--- src/rtl/exception_vector_fetch.sv ---
// -----------------------------------------------------------------------------
// exception_vector_fetch
//   Consumer side of the memory-address exception path. When an exception is
//   accepted it saves EPC, steers the memory-address mux to the vector byte
//   for the cause (253/254/255) and holds it there for MEM_LATENCY cycles.
//   It then loads the zero-extended handler byte from memory into PC.
//
// Parameters
//   MEM_LATENCY    cycles the vector address is held before mem_data is
//                  sampled (legal 1..15)
//   EPC_OFFSET     subtracted from pc_in to form EPC (pc_in is already PC+4)
//
// Ports
//   clk            system clock, rising edge
//   reset          asynchronous, active-low reset
//   exc_req        exception request (pulse or level), sampled only in IDLE
//   exc_cause      0=invalid opcode, 1=overflow, 2=div by zero, 3=reserved
//   pc_in          PC+4 of the faulting instruction
//   mem_data       memory read data, handler address in bits [7:0]
//   addr_sel       address mux select: 100=253, 101=254, 110=255
//   addr_sel_valid control must route addr_sel to the mux, mem write off
//   epc_out        value to write to EPC
//   epc_wr         one-cycle EPC write strobe
//   pc_out         handler address {24'b0, mem_data[7:0]}
//   pc_wr          one-cycle PC write strobe
//   busy           high while not IDLE
//   done           one-cycle pulse coincident with pc_wr
// -----------------------------------------------------------------------------
module exception_vector_fetch #(
    parameter int unsigned MEM_LATENCY = 2,
    parameter logic [31:0] EPC_OFFSET  = 32'd4
) (
    input  logic        clk,
    input  logic        reset,
    input  logic        exc_req,
    input  logic [1:0]  exc_cause,
    input  logic [31:0] pc_in,
    input  logic [31:0] mem_data,
    output logic [2:0]  addr_sel,
    output logic        addr_sel_valid,
    output logic [31:0] epc_out,
    output logic        epc_wr,
    output logic [31:0] pc_out,
    output logic        pc_wr,
    output logic        busy,
    output logic        done
);

    localparam logic [1:0] IDLE   = 2'd0;
    localparam logic [1:0] ADDR   = 2'd1;
    localparam logic [1:0] COMMIT = 2'd2;

    // Counter start value: the last ADDR cycle is the one where cnt reaches 0.
    localparam logic [3:0] CNT_LOAD = 4'(MEM_LATENCY - 32'd1);

    // Vector-byte mux select for each cause; reserved cause maps to "no select".
    function automatic logic [2:0] cause_to_sel(input logic [1:0] cause);
        logic [2:0] sel;
        case (cause)
            2'd0:    sel = 3'b100;
            2'd1:    sel = 3'b101;
            2'd2:    sel = 3'b110;
            default: sel = 3'b000;
        endcase
        return sel;
    endfunction

    logic [1:0]  state_r, state_s;
    logic [3:0]  cnt_r, cnt_s;
    logic [2:0]  sel_r, sel_s;
    logic        valid_r, valid_s;
    logic [31:0] epc_r, epc_s;
    logic        epc_wr_r, epc_wr_s;
    logic [31:0] pc_r, pc_s;
    logic        pc_wr_r, pc_wr_s;
    logic        busy_r, busy_s;
    logic        done_r, done_s;

    // Only the handler byte is meaningful; the upper read-data bits are dropped.
    logic unused_mem_s;
    assign unused_mem_s = ^mem_data[31:8];

    // Next-state and next-output computation for the vector fetch sequence.
    always_comb begin
        state_s  = state_r;
        cnt_s    = cnt_r;
        sel_s    = sel_r;
        valid_s  = valid_r;
        epc_s    = epc_r;
        epc_wr_s = 1'b0;
        pc_s     = pc_r;
        pc_wr_s  = 1'b0;
        busy_s   = busy_r;
        done_s   = 1'b0;
        case (state_r)
            IDLE: begin
                if (exc_req && (exc_cause != 2'd3)) begin
                    state_s  = ADDR;
                    cnt_s    = CNT_LOAD;
                    epc_s    = pc_in - EPC_OFFSET;
                    epc_wr_s = 1'b1;
                    sel_s    = cause_to_sel(exc_cause);
                    valid_s  = 1'b1;
                    busy_s   = 1'b1;
                end else begin
                    state_s = IDLE;
                    busy_s  = 1'b0;
                end
            end
            ADDR: begin
                if (cnt_r != 4'd0) begin
                    cnt_s = cnt_r - 4'd1;
                end else begin
                    // Address has been held long enough: memory data is valid now.
                    pc_s    = {24'd0, mem_data[7:0]};
                    pc_wr_s = 1'b1;
                    done_s  = 1'b1;
                    valid_s = 1'b0;
                    sel_s   = 3'b000;
                    state_s = COMMIT;
                end
            end
            COMMIT: begin
                state_s = IDLE;
                busy_s  = 1'b0;
            end
            default: begin
                state_s = IDLE;
                cnt_s   = 4'd0;
                sel_s   = 3'b000;
                valid_s = 1'b0;
                busy_s  = 1'b0;
            end
        endcase
    end

    // State and registered-output update with asynchronous abort on reset.
    always_ff @(posedge clk or negedge reset) begin
        if (!reset) begin
            state_r  <= IDLE;
            cnt_r    <= 4'd0;
            sel_r    <= 3'b000;
            valid_r  <= 1'b0;
            epc_r    <= 32'd0;
            epc_wr_r <= 1'b0;
            pc_r     <= 32'd0;
            pc_wr_r  <= 1'b0;
            busy_r   <= 1'b0;
            done_r   <= 1'b0;
        end else begin
            state_r  <= state_s;
            cnt_r    <= cnt_s;
            sel_r    <= sel_s;
            valid_r  <= valid_s;
            epc_r    <= epc_s;
            epc_wr_r <= epc_wr_s;
            pc_r     <= pc_s;
            pc_wr_r  <= pc_wr_s;
            busy_r   <= busy_s;
            done_r   <= done_s;
        end
    end

    assign addr_sel       = sel_r;
    assign addr_sel_valid = valid_r;
    assign epc_out        = epc_r;
    assign epc_wr         = epc_wr_r;
    assign pc_out         = pc_r;
    assign pc_wr          = pc_wr_r;
    assign busy           = busy_r;
    assign done           = done_r;

endmodule

--- config.mk ---
export PLATFORM = ihp-sg13g2
export DESIGN_NAME = exception_vector_fetch
export DESIGN_NICKNAME = d
export VERILOG_FILES = /design/src/rtl/exception_vector_fetch.sv
export SDC_FILE = /design/constraint.sdc
export NUM_CORES = 1
export LEC_CHECK = 0
export BUFFER_PORTS_ARGS = -buffer_cell sg13g2_buf_2
export CAP_MARGIN = 20
export CELL_PAD_IN_SITES_DETAIL_PLACEMENT = 1
export CELL_PAD_IN_SITES_GLOBAL_PLACEMENT = 1
export CORE_UTILIZATION = 36
export CTS_CLUSTER_DIAMETER = 60
export DETAILED_ROUTE_END_ITERATION = 8
export GPL_TIMING_DRIVEN = 0
export PLACE_DENSITY = 0.93
export SYNTH_ARGS = -nofsm -noshare
export SYNTH_HDL_FRONTEND = slang
export SYNTH_SLANG_ARGS = --single-unit
--- constraint.sdc ---
create_clock -name clk -period 1.3 [get_ports clk]
set_input_delay 0.26 -clock clk [delete_from_list [all_inputs] [get_ports clk]]
set_output_delay 0.26 -clock clk [all_outputs]
set_load 0.02 [all_outputs]
--- ihp-sg13g2_excerpts/config.mk ---
# From ihp-sg13g2/config.mk (excerpt)
# The design's config.mk overrides what is set with ?=.
export DONT_USE_CELLS += \
sg13g2_lgcp_1 \
sg13g2_sighold \
sg13g2_slgcp_1 \
sg13g2_dfrbp_2
export CORE_MARGIN ?= 17.5
export PLACE_DENSITY ?= 0.65
export MIN_ROUTING_LAYER    ?= Metal2
export MAX_ROUTING_LAYER    ?= Metal5
--- ihp-sg13g2_excerpts/tech.lef ---
# From ihp-sg13g2/lef/sg13g2_tech.lef (excerpt)
LAYER Metal2
  TYPE ROUTING ;
  DIRECTION VERTICAL ;
  PITCH 0.48 ;
  WIDTH 0.20 ;
END Metal2
LAYER Metal3
  TYPE ROUTING ;
  DIRECTION HORIZONTAL ;
  PITCH 0.42 ;
  WIDTH 0.20 ;
END Metal3
LAYER Metal4
  TYPE ROUTING ;
  DIRECTION VERTICAL ;
  PITCH 0.48 ;
  WIDTH 0.20 ;
END Metal4
LAYER Metal5
  TYPE ROUTING ;
  DIRECTION HORIZONTAL ;
  PITCH 0.42 ;
  WIDTH 0.20 ;
END Metal5
# From ihp-sg13g2/lef/sg13g2_stdcell.lef (excerpt)
SITE CoreSite
  CLASS CORE ;
  SIZE 0.48 BY 3.78 ;
END CoreSite
--- ihp-sg13g2_excerpts/setRC.tcl ---
# From ihp-sg13g2/setRC.tcl (excerpt)
# Resistance in kohm and capacitance in pF, per um of wire. Final timing uses extracted values instead.
set_layer_rc -layer Metal2 -resistance 2.53519E-03 -capacitance 1.69121E-04
set_layer_rc -layer Metal3 -resistance 1.54329E-03 -capacitance 1.82832E-04
set_layer_rc -layer Metal4 -resistance 6.31424E-04 -capacitance 1.66454E-04
set_layer_rc -layer Metal5 -resistance 6.84051E-04 -capacitance 8.57431E-05
set_wire_rc -signal -resistance 2.07259E-03 -capacitance 1.73072E-04
set_wire_rc -clock -resistance 2.48603E-03 -capacitance 1.44812E-04
--- ihp-sg13g2_excerpts/cells.lib ---
/* Parts of the Liberty data used for synthesis and timing (excerpt, values as in the source).
   Cells: for some kinds of gate, the type with the most total area after synthesis of run 1. Some
   cells of the worst setup path after layout of run 1 are included. Delay tables are given for some
   arcs of that path, cut to the rows and columns near its slews and loads. Where several tables fit
   an arc's edges, the slowest sets its delay; tables that set no delay on this path are left out.
   Other cells, attributes and tables are omitted. */
/* ihp-sg13g2/lib/sg13g2_stdcell_typ_1p20V_25C.lib */
library (sg13g2_stdcell_typ_1p20V_25C) {
  delay_model : table_lookup;
  capacitive_load_unit (1,pf);
  leakage_power_unit : "1pW";
  time_unit : "1ns";
  voltage_unit : "1V";
  input_threshold_pct_fall : 50;
  input_threshold_pct_rise : 50;
  nom_temperature : 25;
  nom_voltage : 1.2;
  output_threshold_pct_fall : 50;
  output_threshold_pct_rise : 50;
  slew_lower_threshold_pct_fall : 20;
  slew_lower_threshold_pct_rise : 20;
  slew_upper_threshold_pct_fall : 80;
  slew_upper_threshold_pct_rise : 80;
  operating_conditions (sg13g2_stdcell_typ_1p20V_25C) {
    process : 1;
    temperature : 25;
    voltage : 1.2;
  }
  lu_table_template (TIMING_DELAY_7x7ds1) {
    variable_1 : input_net_transition;
    variable_2 : total_output_net_capacitance;
  }
  cell (sg13g2_a22oi_1) {
    area : 10.8486;
    pin (Y) {
      direction : "output";
      function : "!((A1*A2)+(B1*B2))";
      timing () {
        related_pin : "B1";
        timing_sense : negative_unate;
        timing_type : combinational;
        when : "(A1 * !A2)";
        cell_fall (TIMING_DELAY_7x7ds1) {
          index_1 ("0.0186, 0.0966, 0.174");
          index_2 ("0.001, 0.0234");
          values ( \
            "0.0392895, 0.132523", \
            "0.0650739, 0.169775", \
            "0.0807496, 0.201356" \
          );
        }
      }
    }
    pin (A1) {
      direction : "input";
      capacitance : 0.00310361;
    }
    pin (A2) {
      direction : "input";
      capacitance : 0.00309569;
    }
    pin (B1) {
      direction : "input";
      capacitance : 0.00303787;
    }
    pin (B2) {
      direction : "input";
      capacitance : 0.00301539;
    }
  }
  cell (sg13g2_and4_1) {
    area : 14.5152;
    pin (X) {
      direction : "output";
      function : "(A*B*C*D)";
      timing () {
        related_pin : "B";
        timing_sense : positive_unate;
        timing_type : combinational;
        cell_rise (TIMING_DELAY_7x7ds1) {
          index_1 ("0.0186, 0.0966, 0.174");
          index_2 ("0.001, 0.0234, 0.039");
          values ( \
            "0.127583, 0.210797, 0.255763", \
            "0.157046, 0.240545, 0.285983", \
            "0.18056, 0.26552, 0.311143" \
          );
        }
      }
    }
    pin (A) {
      direction : "input";
      capacitance : 0.00236977;
    }
    pin (B) {
      direction : "input";
      capacitance : 0.00249579;
    }
    pin (C) {
      direction : "input";
      capacitance : 0.00249119;
    }
    pin (D) {
      direction : "input";
      capacitance : 0.00249915;
    }
  }
  cell (sg13g2_buf_1) {
    area : 7.2576;
    cell_leakage_power : 110.317;
    pin (X) {
      direction : "output";
      function : "A";
    }
    pin (A) {
      direction : "input";
      capacitance : 0.00226339;
    }
  }
  cell (sg13g2_dfrbpq_1) {
    area : 48.9888;
    cell_leakage_power : 510.516;
    pin (Q) {
      direction : "output";
      function : "IQ";
    }
    pin (CLK) {
      direction : "input";
      capacitance : 0.00276968;
    }
    pin (D) {
      direction : "input";
      capacitance : 0.00141962;
    }
    pin (RESET_B) {
      direction : "input";
      capacitance : 0.00508666;
    }
    ff (IQ,IQN) {
      clear : "RESET_B'";
      clocked_on : "CLK";
      next_state : "D";
    }
  }
  cell (sg13g2_nand4_1) {
    area : 10.8864;
    pin (Y) {
      direction : "output";
      function : "!(A*B*C*D)";
      timing () {
        related_pin : "A";
        timing_sense : negative_unate;
        timing_type : combinational;
        cell_fall (TIMING_DELAY_7x7ds1) {
          index_1 ("0.0186, 0.0966, 0.174");
          index_2 ("0.001, 0.0234, 0.039");
          values ( \
            "0.0571422, 0.23621, 0.358715", \
            "0.0832838, 0.269501, 0.392465", \
            "0.101703, 0.302745, 0.426483" \
          );
        }
      }
    }
    pin (A) {
      direction : "input";
      capacitance : 0.00287103;
    }
    pin (B) {
      direction : "input";
      capacitance : 0.00301034;
    }
    pin (C) {
      direction : "input";
      capacitance : 0.00302907;
    }
    pin (D) {
      direction : "input";
      capacitance : 0.00299934;
    }
  }
  cell (sg13g2_nor4_2) {
    area : 21.7728;
    pin (Y) {
      direction : "output";
      function : "!(A+B+C+D)";
      timing () {
        related_pin : "A";
        timing_sense : negative_unate;
        timing_type : combinational;
        cell_rise (TIMING_DELAY_7x7ds1) {
          index_1 ("0.0186, 0.0966");
          index_2 ("0.001, 0.0468");
          values ( \
            "0.111204, 0.386114", \
            "0.13666, 0.41212" \
          );
        }
      }
    }
    pin (A) {
      direction : "input";
      capacitance : 0.00575888;
    }
    pin (B) {
      direction : "input";
      capacitance : 0.00571716;
    }
    pin (C) {
      direction : "input";
      capacitance : 0.00567206;
    }
    pin (D) {
      direction : "input";
      capacitance : 0.00553397;
    }
  }
  cell (sg13g2_o21ai_1) {
    area : 9.072;
    cell_leakage_power : 126.64;
    pin (Y) {
      direction : "output";
      function : "!((A1+A2)*B1)";
    }
    pin (A1) {
      direction : "input";
      capacitance : 0.00337155;
    }
    pin (A2) {
      direction : "input";
      capacitance : 0.0033406;
    }
    pin (B1) {
      direction : "input";
      capacitance : 0.00320963;
    }
  }
}
Word-level counts from Yosys, hierarchy flattened
Cells that the tools add are included.
{"block": "op_classes", "add_sub_neg": 2, "eq_ne": 8, "muxes": 18, "bitwise_logic": 2, "n_reduce_logical": 8}
{"op": "subtractor 32 x 3 -> 32 bit, second input constant", "count": 1}
{"op": "case mux 3 bit (3 select lines)", "count": 2}
{"op": "case mux 4 bit (3 select lines)", "count": 1}
{"op": "two-way mux 4 bit", "count": 2}
{"op": "!= test 2 bit, second input constant", "count": 4}
{"op": "two-way mux 1 bit", "count": 7}
{"op": "two-way mux 3 bit", "count": 2}
{"op": "AND reduction 3 bit", "count": 2}
{"op": "equality test 2 x 1 -> 1 bit, second input constant", "count": 2}
{"op": "equality test 2 bit, second input constant", "count": 2}
{"op": "zero test 2 bit", "count": 2}
{"op": "case mux 2 bit (2 select lines)", "count": 1}
{"op": "AND reduction 2 bit", "count": 2}
{"op": "nonzero test 4 bit", "count": 1}
{"op": "subtractor 4 x 1 -> 4 bit, second input constant", "count": 1}
{"op": "case mux 1 bit (3 select lines)", "count": 1}
{"op": "two-way mux 2 bit", "count": 1}
{"op": "NOT 1 bit", "count": 2}
{"op": "case mux 1 bit (2 select lines)", "count": 1}
{"op": "logical AND 1 bit", "count": 1}
{"block": "totals", "regBits": 53, "in_bits": 69, "output_inout_bits": 72, "wordCells": 47}

Depth between registers and ports, before layout
Gate-level depths: netlist of run 1.
{"block": "depth", "word_depth": 4, "mapped_depth": 8}

Least setup slack after synthesis of run 1
No wires, ideal clock.
{"block": "synth_path", "kind": "input-to-reg", "startpoint": "input pc_in[16]", "endpoint": "register epc_r[30] (netlist: epc_out[30])", "t_arrival_ps": 1072, "t_required_ps": 1174, "setup_slack_ps": 102, "stages": 6, "path_cell_list": "nor4_1 > nand4_1 > buf_4 > nor4_1 > xnor2_1 > o21ai_1"}
{"block": "synth_between", "elab_chain_cells": 1}
{"element": "from (decl)", "line_no": "37", "source": "input logic [31:0] pc_in,"}
{"element": "subtractor 32 x 3 -> 32 bit", "line_no": "100", "source": "epc_s = pc_in - EPC_OFFSET;"}
{"element": "to (signal assigned)", "line_no": "155", "source": "epc_r <= epc_s;"}
{"element": "to (decl)", "line_no": "72", "source": "logic [31:0] epc_r, epc_s;"}
No other way between the ends.
A chain may end at the register's enable or synchronous reset.

Worst setup path in the final report of run 1
{"block": "layout_path", "startpoint": "input pc_in[5]", "endpoint": "register epc_r[23] (netlist: epc_out[23])"}
The elaborated chain is that of the path after synthesis.

The excerpt's cells in the synthesized netlist of run 1
{"cell_type": "dfrbpq_1", "count": 53, "total_area_um2": 2596.4}
{"cell_type": "o21ai_1", "count": 38, "total_area_um2": 344.7}
{"cell_type": "buf_1", "count": 35, "total_area_um2": 254.0}
{"cell_type": "a22oi_1", "count": 5, "total_area_um2": 54.2}
{"cell_type": "nor4_2", "count": 2, "total_area_um2": 43.5}
{"cell_type": "nand4_1", "count": 3, "total_area_um2": 32.7}
{"cell_type": "and4_1", "count": 1, "total_area_um2": 14.5}
{"cell_type": "types not in the excerpt (19)", "count": 141, "total_area_um2": 1402.5}
{"cell_type": "all cells", "count": 278, "total_area_um2": 4742.7}

Slew, load and delay along the final worst setup path of run 1
With extracted wires. A load is pins plus wire; the timer also models wire resistance, so a delay can differ from the table's value at that load.
{"block": "layout_path_start", "kind": "input-to-reg", "port_arrival_ns": 0.2600}
{"cell_type": "buf_2", "arc": "A->X", "edge_in_out": "fall->fall", "input_wire_delay_ns": 0.0000, "input_slew_ns": 0.0001, "load_pF": 0.0174, "arc_delay_ns": 0.0743, "out_arrival_ns": 0.3343}
{"cell_type": "nor4_2", "arc": "A->Y", "edge_in_out": "fall->rise", "input_wire_delay_ns": 0.0002, "input_slew_ns": 0.0380, "load_pF": 0.0173, "arc_delay_ns": 0.2153, "out_arrival_ns": 0.5498}
{"cell_type": "buf_2", "arc": "A->X", "edge_in_out": "rise->rise", "input_wire_delay_ns": 0.0004, "input_slew_ns": 0.1984, "load_pF": 0.0116, "arc_delay_ns": 0.1401, "out_arrival_ns": 0.6903}
{"cell_type": "and4_1", "arc": "B->X", "edge_in_out": "rise->rise", "input_wire_delay_ns": 0.0002, "input_slew_ns": 0.0415, "load_pF": 0.0042, "arc_delay_ns": 0.1483, "out_arrival_ns": 0.8388}
{"cell_type": "buf_2", "arc": "A->X", "edge_in_out": "rise->rise", "input_wire_delay_ns": 0.0000, "input_slew_ns": 0.0450, "load_pF": 0.0248, "arc_delay_ns": 0.1052, "out_arrival_ns": 0.9441}
{"cell_type": "nand4_1", "arc": "A->Y", "edge_in_out": "rise->fall", "input_wire_delay_ns": 0.0003, "input_slew_ns": 0.0606, "load_pF": 0.0147, "arc_delay_ns": 0.1830, "out_arrival_ns": 1.1273}
{"cell_type": "o21ai_1", "arc": "A2->Y", "edge_in_out": "fall->rise", "input_wire_delay_ns": 0.0001, "input_slew_ns": 0.2110, "load_pF": 0.0079, "arc_delay_ns": 0.1734, "out_arrival_ns": 1.3009}
{"cell_type": "a22oi_1", "arc": "B1->Y", "edge_in_out": "rise->fall", "input_wire_delay_ns": 0.0001, "input_slew_ns": 0.1353, "load_pF": 0.0040, "arc_delay_ns": 0.0882, "out_arrival_ns": 1.3892}
{"block": "layout_path_end", "t_arrival_ns": 1.3892, "t_required_ns": 1.4182, "setup_slack_ns": 0.0290}

==> flow_summary.yaml, run 1 <==
setup_path:
  cpMaxStageDelayCell: "nor4_2"
  required_ns: 1.42
  crit_type: "primary input to flop"
  cp.arrival_ns: 1.39
  crit_family: "simple AND/OR/NAND/NOR gates"
  critical_path.most_common_cell: "buf_2"
  critPathMaxStageDelay_ns: 0.22
  path_buf_inv: 3
  endpoint_kind: "flop"
  crit_chain: "buf_2, nor4_2, buf_2, and4_1, buf_2, nand4_1, o21ai_1, a22oi_1"
  start_kind: "primary input"
  cp_max_fo: 6
timing:
  hold_viol: 0
  fmax_ghz: 0.787
  slew_viol_final: 0
  drv_fanout: 0
  fin_worst_skew_ns: 0.00713
  worst_slack_ns: 0.0290
  period_share_pct: 97.8
  slew-limit-headroom_pct: 84.8
  finalSetupViolCount: 0
  period_minus_slack_ns: 1.27
  worst_pin_slew_ns: 0.380
floorplan:
  die_y_microns: 150
  dieArea_sq_mm: 0.0224
  row_count: 29
  tap_cells: 0
  start_util_pct: 37.9
  die_x_microns: 150
  core_area_sq_mm: 0.0125
  ios: 141
global_route:
  grt-ovfl-total: 0
  grt_max_degree: 9
  grt_usage_pct: 7.15
  grt_first_pass_wirelength_microns: 17600
  grt_antenna_before_repair: 0
  first_global_vias: 2536
place:
  hpwl_microns: 9770
  port_buffers: 92
  gp_congestion: 0.548
  pre_cts_slack_ns: -0.287
  place_area_sq_mm: 0.00587
  placedCellCount: 410
hold_path:
  hp-class: "primary input to flop"
finish:
  final_cell_mix: "buf_2 (96), dfrbpq_1 (53), buf_1 (48), o21ai_1 (38), nand2_1 (34)"
  postLayoutCellArea_sq_mm: 0.00606
  final_common_cell: "buf_2"
  n_antenna_cell: 0
  fillCellCount: 893
  area_delta_synth_final_pct: 27.8
  regArea_sq_mm: 0.00260
  fin_nets: 492
  multi_input_comb_area_sq_mm: 0.00179
  fin_cells: 424
  drive_gt1_share_pct: 26.4
synth:
  syn_inst: 278
  synth_area_leaders: "dfrbpq_1 (55%), o21ai_1 (7.3%), buf_1 (5.4%)"
  synth_area_leader_cell: "dfrbpq_1"
  yosysWarnings: 1
  ys_ff_latch: 53
  ys_types: 26
  avgSynthCellArea_sq_um: 17.1
  synthesis.area_sq_mm: 0.00474
  netlist.area_leader.share_pct: 54.7
  synth_seq_area_share_pct: 54.7
route:
  vias: 2281
  avgViaCountPerCell: 5.38
  drc: 0
  finalWirelength_microns: 11800
  wl_metal2_microns: 6280
  wl_metal4_microns: 131
  wl_metal3_microns: 5350
  wl_per_cell_microns: 27.7
  antenna_left: 0
  drtIter0Drc: 112
  firstDrtPassIters: 4
clock_network:
  cts_tree: "built"
  cts.reportedPaths.clkPinSlew_ns: 0.05
  cts_made_buffers: 9
  hold_buffers: 0
  cts_buffer_depth: 2
  clock_latency_ns: 0.24
  clockRootBuffer: "buf_4"
  numClockSinks: 53
  htreeDepth: 3
power_and_ir_drop:
  p_leak_uw: 0.392
  ir_worst_vdd_mv: 15.8
  power_density_mw_per_mm2: 993
outcome:
  status: "finished, final reports clean"
job:
  max_cap_violations: 0
[where the power goes]
| part | internal, uW | total, uW | switching, uW |
|---|---|---|---|
| Combinational | 823 | 1950 | 1130 |
| Sequential | 3200 | 3440 | 240 |
| Clock | 263 | 624 | 361 |
| Total | 4290 | 6020 | 1730 |
[state kept, by name, indices dropped and copies added, names as in the netlist]
register / cells
epc_out: 32
pc_out: 8
cnt_r: 4
addr_sel: 3
state_r: 2
addr_sel_valid: 1
busy: 1
done: 1
epc_wr: 1
[final timing paths]
kind,from,to,slack [ns],cells after the start
setup reg to reg,state_r[0]$_DFFE_PN0P_,pc_out[2]$_DFFE_PN0P_,0.13,5
min in group asynchronous,reset,busy$_DFFE_PN0N_,0.38,2
setup / recovery,pc_in[5],epc_out[23]$_DFFE_PN0P_,0.03,8
max in group asynchronous,reset,epc_out[25]$_DFFE_PN0P_,0.32,4
hold reg to reg,epc_out[2]$_DFFE_PN0P_,epc_out[2]$_DFFE_PN0P_,0.29,2
hold / removal,pc_in[2],epc_out[2]$_DFFE_PN0P_,0.20,2
[what timing repair did]
action | CTS | global route
endpoints found under the setup margin | 17 | 24
pin swaps | 0 | 1
endpoints found under the hold margin | 0 | 0
resized for setup | 6 | 3
setup buffers | 0 | 3
[cells in the mapped netlist]
cell type,n
a21o_1,5
a21oi_1,2
a22oi_1,5
and2_1,1
and3_1,1
and4_1,1
buf_1,35
buf_2,1
buf_4,1
dfrbpq_1,53
inv_1,13
mux2_1,10
nand2_1,34
nand2b_1,4
nand3_1,5
nand4_1,3
nor2_1,8
nor2b_1,12
nor3_1,11
nor4_1,9
nor4_2,2
o21ai_1,38
or2_1,2
tielo,1
xnor2_1,15
xor2_1,6
[area by class of cell]
type / instances / area share, %
Sequential cell: 53 / 42.8
Multi-Input combinational cell: 174 / 29.6
Timing Repair Buffer: 112 / 16.6
Buffer: 36 / 4.49
Tie cell: 24 / 2.87
Clock buffer: 9 / 2.16
Inverter: 13 / 1.17
Clock inverter: 3 / 0.269
[logic make-up (layout without fill, tap and decap cells)]
kind of cell    Yosys count  count (layout)  synth area share, %
other cells               1              24                0.153
flops                    53              53                 54.7
simple gates             93              93                 17.4
compound gates           50              50                 10.1
xor+xnor                 21              21                 6.43
buf+inv                  50             173                 7.35
mux                      10              10                 3.83
[through the flow]
step | hold WS (ns) | setup TNS (ns) | power, uW | util (%)
after detailed placement | 0.277 | -6.16 | 5450 | 46.9
after floorplan | 0.266 | 0 | 4540 | -
final | 0.204 | 0 | 6020 | 48.4
after CTS | 0.196 | 0 | 6090 | 48.2
after global routing | 0.184 | -0.0381 | 6370 | 48.4
after global placement | 0.270 | -2.43 | 5320 | 45.9
[layer usage]
layer | up-vias | GRT usage [%] | part of all wire [%]
Metal5 | - | 0 | 0
Metal2 | 1030 | 17.7 | 53
Metal1 | 1226 | - | -
Metal4 | 0 | 0.103 | 1.1
Metal3 | 25 | 11.5 | 45
[worst reg2reg max path, stage delays in order (launching register included)]
cell      delay (ns)
dfrbpq_1        0.20
nor2b_1         0.25
nand2_1         0.13
buf_1           0.12
buf_1           0.18
mux2_1          0.18
(Power assumes the default switching activity.)
==> run 2, diff against run 1 <==
--- a/config.mk
+++ b/config.mk
@@ -14,6 +14,7 @@
 export DETAILED_ROUTE_END_ITERATION = 8
 export GPL_TIMING_DRIVEN = 0
 export PLACE_DENSITY = 0.93
+export SKIP_CTS_REPAIR_TIMING = 1
 export SYNTH_ARGS = -nofsm -noshare
 export SYNTH_HDL_FRONTEND = slang
 export SYNTH_SLANG_ARGS = --single-unit
==> constraint.sdc (replaced) <==
create_clock -name clk -period 1.29 [get_ports clk]
set_input_delay 0.258 -clock clk [delete_from_list [all_inputs] [get_ports clk]]
set_output_delay 0.258 -clock clk [all_outputs]
set_load 0.02 [all_outputs]
==> run 2 against run 1 <==
Compared with the run above: power increased by 0.87%; final area up 0.21%; clock skew barely moved; global-route usage shrank 0.059 points; first-iteration DRC count increased by 29%; sequential power about the same; critical endpoint unchanged.
==> flow_summary.yaml, run 2 (same netlist as run 1, synthesis figures left out) <==
floorplan:
  row_count: 29
  ios: 141
  start_util_pct: 37.9
  die_y_microns: 150
  die_x_microns: 150
  tap_cells: 0
  dieArea_sq_mm: 0.0224
  core_area_sq_mm: 0.0125
finish:
  n_antenna_cell: 0
  postLayoutCellArea_sq_mm: 0.00607
  drive_gt1_share_pct: 27.0
  final_common_cell: "buf_2"
  largest_reg_flops: 32
  area_delta_synth_final_pct: 28.0
  fin_cells: 423
  fin_nets: 491
  final_cell_mix: "buf_2 (96), dfrbpq_1 (53), buf_1 (46), o21ai_1 (38), nand2_1 (34)"
  fillCellCount: 889
place:
  hpwl_microns: 9770
  gp_congestion: 0.548
  place_area_sq_mm: 0.00587
  port_buffers: 92
  placedCellCount: 410
job:
  max_cap_violations: 0
global_route:
  grt_usage_pct: 7.09
  grt-ovfl-total: 0
  first_global_vias: 2529
  grt_antenna_before_repair: 0
  grt_max_degree: 9
  grt_first_pass_wirelength_microns: 17500
setup_path:
  crit_path_end: "epc_out[23]$_DFFE_PN0P_"
  crit_type: "primary input to flop"
  rr_startpoint: "state_r[1]$_DFFE_PN0P_"
  setup.worst_path.start: "pc_in[5]"
  r2r_slack_ns: 0.14
  rr_worst_depth: 7
  start_kind: "primary input"
  endpoint_kind: "flop"
  reg2reg_to: "epc_out[1]$_DFFE_PN0P_"
  cp.arrival_ns: 1.35
  required_ns: 1.41
  cp_max_fo: 6
route:
  wl_per_cell_microns: 27.8
  drtIter0Drc: 145
  avgViaCountPerCell: 5.35
  vias: 2265
  drc: 0
  firstDrtPassIters: 4
  finalWirelength_microns: 11700
  antenna_left: 0
power_and_ir_drop:
  p_leak_uw: 0.393
  power_density_mw_per_mm2: 1000
  ir_worst_vdd_mv: 15.9
timing:
  period_share_pct: 95.5
  fmax_ghz: 0.812
  worst_pin_slew_ns: 0.381
  period_minus_slack_ns: 1.23
  slew_viol_final: 0
  finalSetupViolCount: 0
  drv_fanout: 0
  slew-limit-headroom_pct: 84.8
  holdWs_ns: 0.204
  hold_viol: 0
  fin_worst_skew_ns: 0.00698
clock_network:
  cts.reportedPaths.clkPinSlew_ns: 0.05
  cts_buffer_depth: 2
  clockRootBuffer: "buf_4"
  numClockSinks: 53
  htreeDepth: 3
  cts_made_buffers: 9
  clock_latency_ns: 0.24
  cts_tree: "built"
outcome:
  status: "finished, final reports clean"
hold_path:
  hp-class: "primary input to flop"
  hp-start: "pc_in[2]"
-- run 2: where the power goes --
part | switching [uW] | internal [uW] | total, uW
clock network | 365 | 265 | 630
logic | 1140 | 833 | 1970
registers | 243 | 3230 | 3470
-- run 2: cell type report --
cell class / count / area (sq um) / area share (%)
Buffer: 36 / 287 / 4.72
Clock buffer: 9 / 131 / 2.15
Clock inverter: 3 / 16.3 / 0.269
Inverter: 13 / 70.8 / 1.17
Multi-Input combinational cell: 174 / 1800 / 29.6
Sequential cell: 53 / 2600 / 42.8
Tie cell: 24 / 174 / 2.87
Timing Repair Buffer: 111 / 1000 / 16.5
-- run 2: worst min-delay path by stage --
stage,to,cells past startpoint,slack (ns)
2_1_floorplan,cnt_r[3]$_DFFE_PN0P_,1,0.27
3_3_place_gp,epc_out[11]$_DFFE_PN0P_,2,0.27
3_5_place_dp,epc_out[2]$_DFFE_PN0P_,2,0.28
4_1_cts,epc_out[2]$_DFFE_PN0P_,2,0.19
5_1_grt,epc_out[6]$_DFFE_PN0P_,3,0.18
6_report,epc_out[2]$_DFFE_PN0P_,2,0.20
-- run 2: critical path, stage by stage --
cell and delay (ns):
buf_2 0.07, nor4_2 0.20, buf_2 0.13, and4_1 0.17, buf_8 0.09, nand4_1 0.17
o21ai_1 0.17, a22oi_1 0.09
-- run 2: through the flow --
step | util, % | TNS [ns] | power, uW | setup slack [ns]
finish | 48.5 | 0 | 6070 | 0.0584
global route | 48.5 | -0.000456 | 6430 | -0.000456
CTS | 48.0 | -1.95 | 6120 | -0.142
detailed placement | 46.9 | -6.42 | 5490 | -0.295
global placement | 45.9 | -2.65 | 5370 | -0.173
floorplan | - | 0 | 4570 | 0.0942
-- run 2: metal layers --
metal | up-vias | GRT usage, % | wire (microns)
Metal5 | - | 0 | 0
Metal2 | 1013 | 17.6 | 6250
Metal1 | 1225 | - | -
Metal4 | 0 | 0.103 | 156
Metal3 | 27 | 11.4 | 5330
==> run 3, diff against run 2 <==
--- a/config.mk
+++ b/config.mk
@@ -5,6 +5,7 @@
 export SDC_FILE = /design/constraint.sdc
 export NUM_CORES = 1
 export LEC_CHECK = 0
+export ABC_CLOCK_PERIOD_IN_PS = 1200
 export BUFFER_PORTS_ARGS = -buffer_cell sg13g2_buf_2
 export CAP_MARGIN = 20
 export CELL_PAD_IN_SITES_DETAIL_PLACEMENT = 1
==> constraint.sdc (replaced) <==
create_clock -name clk -period 1.2 [get_ports clk]
set_input_delay 0.24 -clock clk [delete_from_list [all_inputs] [get_ports clk]]
set_output_delay 0.24 -clock clk [all_outputs]
set_load 0.1 [all_outputs]
==> run 3 against run 2 <==
Compared with the run above: cell count increased by 0.71%; critical endpoint is now epc_out[19]$_DFFE_PN0P_; first-iteration DRC count decreased by 21%; critical path type unchanged; wire length increased by 0.91%; clock skew about the same; core utilization increased by 1.1 points; sequential power increased by 7.5%; clock power increased by 7.5%; count of clock-buffer cells in the layout unchanged.
==> flow_summary.yaml, run 3 (same netlist as run 1, synthesis figures left out) <==
outcome:
  status: "finished, final reports clean"
finish:
  fillCellCount: 874
  postLayoutCellArea_sq_mm: 0.00621
  fin_nets: 494
  final_cell_mix: "buf_2 (96), dfrbpq_1 (52), buf_1 (45), o21ai_1 (38), nand2_1 (34)"
  n_antenna_cell: 0
  largest_reg_flops: 32
  multi_input_comb_area_sq_mm: 0.00182
  drive_gt1_share_pct: 28.6
  final_common_cell: "buf_2"
  regArea_sq_mm: 0.00260
  area_delta_synth_final_pct: 30.9
setup_path:
  endpoint_kind: "flop"
  start_kind: "primary input"
  r2r_slack_ns: 0.10
  cp.arrival_ns: 1.29
  rr_worst_depth: 8
  reg2reg_to: "epc_out[26]$_DFFE_PN0P_"
  rr_startpoint: "state_r[1]$_DFFE_PN0P_"
  crit_type: "primary input to flop"
  required_ns: 1.31
  cp_max_fo: 5
hold_path:
  whs_endpoint: "epc_out[2]$_DFFE_PN0P_"
  hp-class: "primary input to flop"
  hp-start: "pc_in[2]"
  whs_path_depth: 2
floorplan:
  die_y_microns: 150
  start_util_pct: 37.9
  die_x_microns: 150
  core_area_sq_mm: 0.0125
  dieArea_sq_mm: 0.0224
  ios: 141
  tap_cells: 0
  row_count: 29
route:
  firstDrtPassIters: 4
  wl_metal2_microns: 6280
  wl_per_cell_microns: 27.8
  wl_metal3_microns: 5300
  antenna_left: 0
  finalWirelength_microns: 11800
  drc: 0
  vias: 2270
  drtIter0Drc: 115
  avgViaCountPerCell: 5.33
  wl_metal4_microns: 264
global_route:
  grt-ovfl-total: 0
  grt_usage_pct: 7.09
  grt_first_pass_wirelength_microns: 17500
  first_global_vias: 2529
  grt_antenna_before_repair: 0
  grt_max_degree: 9
clock_network:
  htreeDepth: 3
  cts_made_buffers: 9
  cts_buffer_depth: 2
  clock_latency_ns: 0.24
  cts_tree: "built"
  clockRootBuffer: "buf_4"
  numClockSinks: 53
  cts.reportedPaths.clkPinSlew_ns: 0.05
timing:
  worst_pin_slew_ns: 0.379
  drv_fanout: 0
  finalSetupViolCount: 0
  rsz0062_at_grt: "true"
  hold_viol: 0
  fin_worst_skew_ns: 0.00698
  slew_viol_final: 0
  period_minus_slack_ns: 1.18
  period_share_pct: 98.5
  fmax_ghz: 0.846
  slew-limit-headroom_pct: 84.9
power_and_ir_drop:
  ir_worst_vdd_mv: 23.4
  p_total_uw: 8800
  p_leak_uw: 0.389
  power_density_mw_per_mm2: 1420
job:
  max_cap_violations: 0
place:
  port_buffers: 92
  gp_congestion: 0.548
  hpwl_microns: 9770
  place_area_sq_mm: 0.00587
==> run 3: area by class of cell <==
type	count	area share (%)
Clock inverter	3	0.263
Buffer	36	4.71
Inverter	13	1.14
Clock buffer	9	2.10
Tie cell	24	2.81
Timing Repair Buffer	114	17.8
Multi-Input combinational cell	174	29.3
Sequential cell	53	41.9
==> run 3: power by group <==
| group | internal [uW] | switching (uW) |
|---|---|---|
| Clock | 285 | 392 |
| Combinational | 948 | 3440 |
| Sequential | 3470 | 261 |
| Total | 4710 | 4090 |
==> run 3: through the flow <==
| step | hold slack, ns | instances | TNS, ns | setup WS (ns) | utilization [%] |
|---|---|---|---|---|---|
| 6_report | 0.187 | 426 | 0 | 0.0181 | 49.6 |
| 5_1_grt | 0.164 | 426 | -0.126 | -0.0322 | 49.6 |
| 4_1_cts | 0.176 | 422 | -3.81 | -0.232 | 48.0 |
| 3_5_place_dp | 0.277 | 410 | -9.45 | -0.367 | 46.9 |
| 3_3_place_gp | 0.270 | 393 | -4.70 | -0.245 | 45.9 |
| 2_1_floorplan | 0.266 | 301 | 0 | 0.0222 | - |
==> run 3: critical path, cell delays in order <==
cell and delay, ns:
buf_16 0.06, nor4_2 0.20, buf_2 0.13, and4_1 0.16, buf_8 0.09, buf_1 0.09, nand4_1 0.12, xor2_1 0.13
o21ai_1 0.09
==> run 3: routing by layer <==
layer	share of wire [%]	GRT usage [%]
Metal5	0	0
Metal4	2.2	0.103
Metal3	45	11.4
Metal2	53	17.6
==> run 3: how the worst max path moves through the flow <==
| stage | start | endpoint | cells past startpoint |
|---|---|---|---|
| finish | pc_in[5] | epc_out[19]$_DFFE_PN0P_ | 9 |
| global route | pc_in[5] | epc_out[16]$_DFFE_PN0P_ | 10 |
| CTS | state_r[1]$_DFFE_PN0P_ | epc_out[24]$_DFFE_PN0P_ | 9 |
| detailed placement | exc_cause[1] | epc_out[24]$_DFFE_PN0P_ | 10 |
| global placement | pc_in[5] | epc_out[23]$_DFFE_PN0P_ | 7 |
| floorplan | pc_in[16] | epc_out[30]$_DFFE_PN0P_ | 6 |
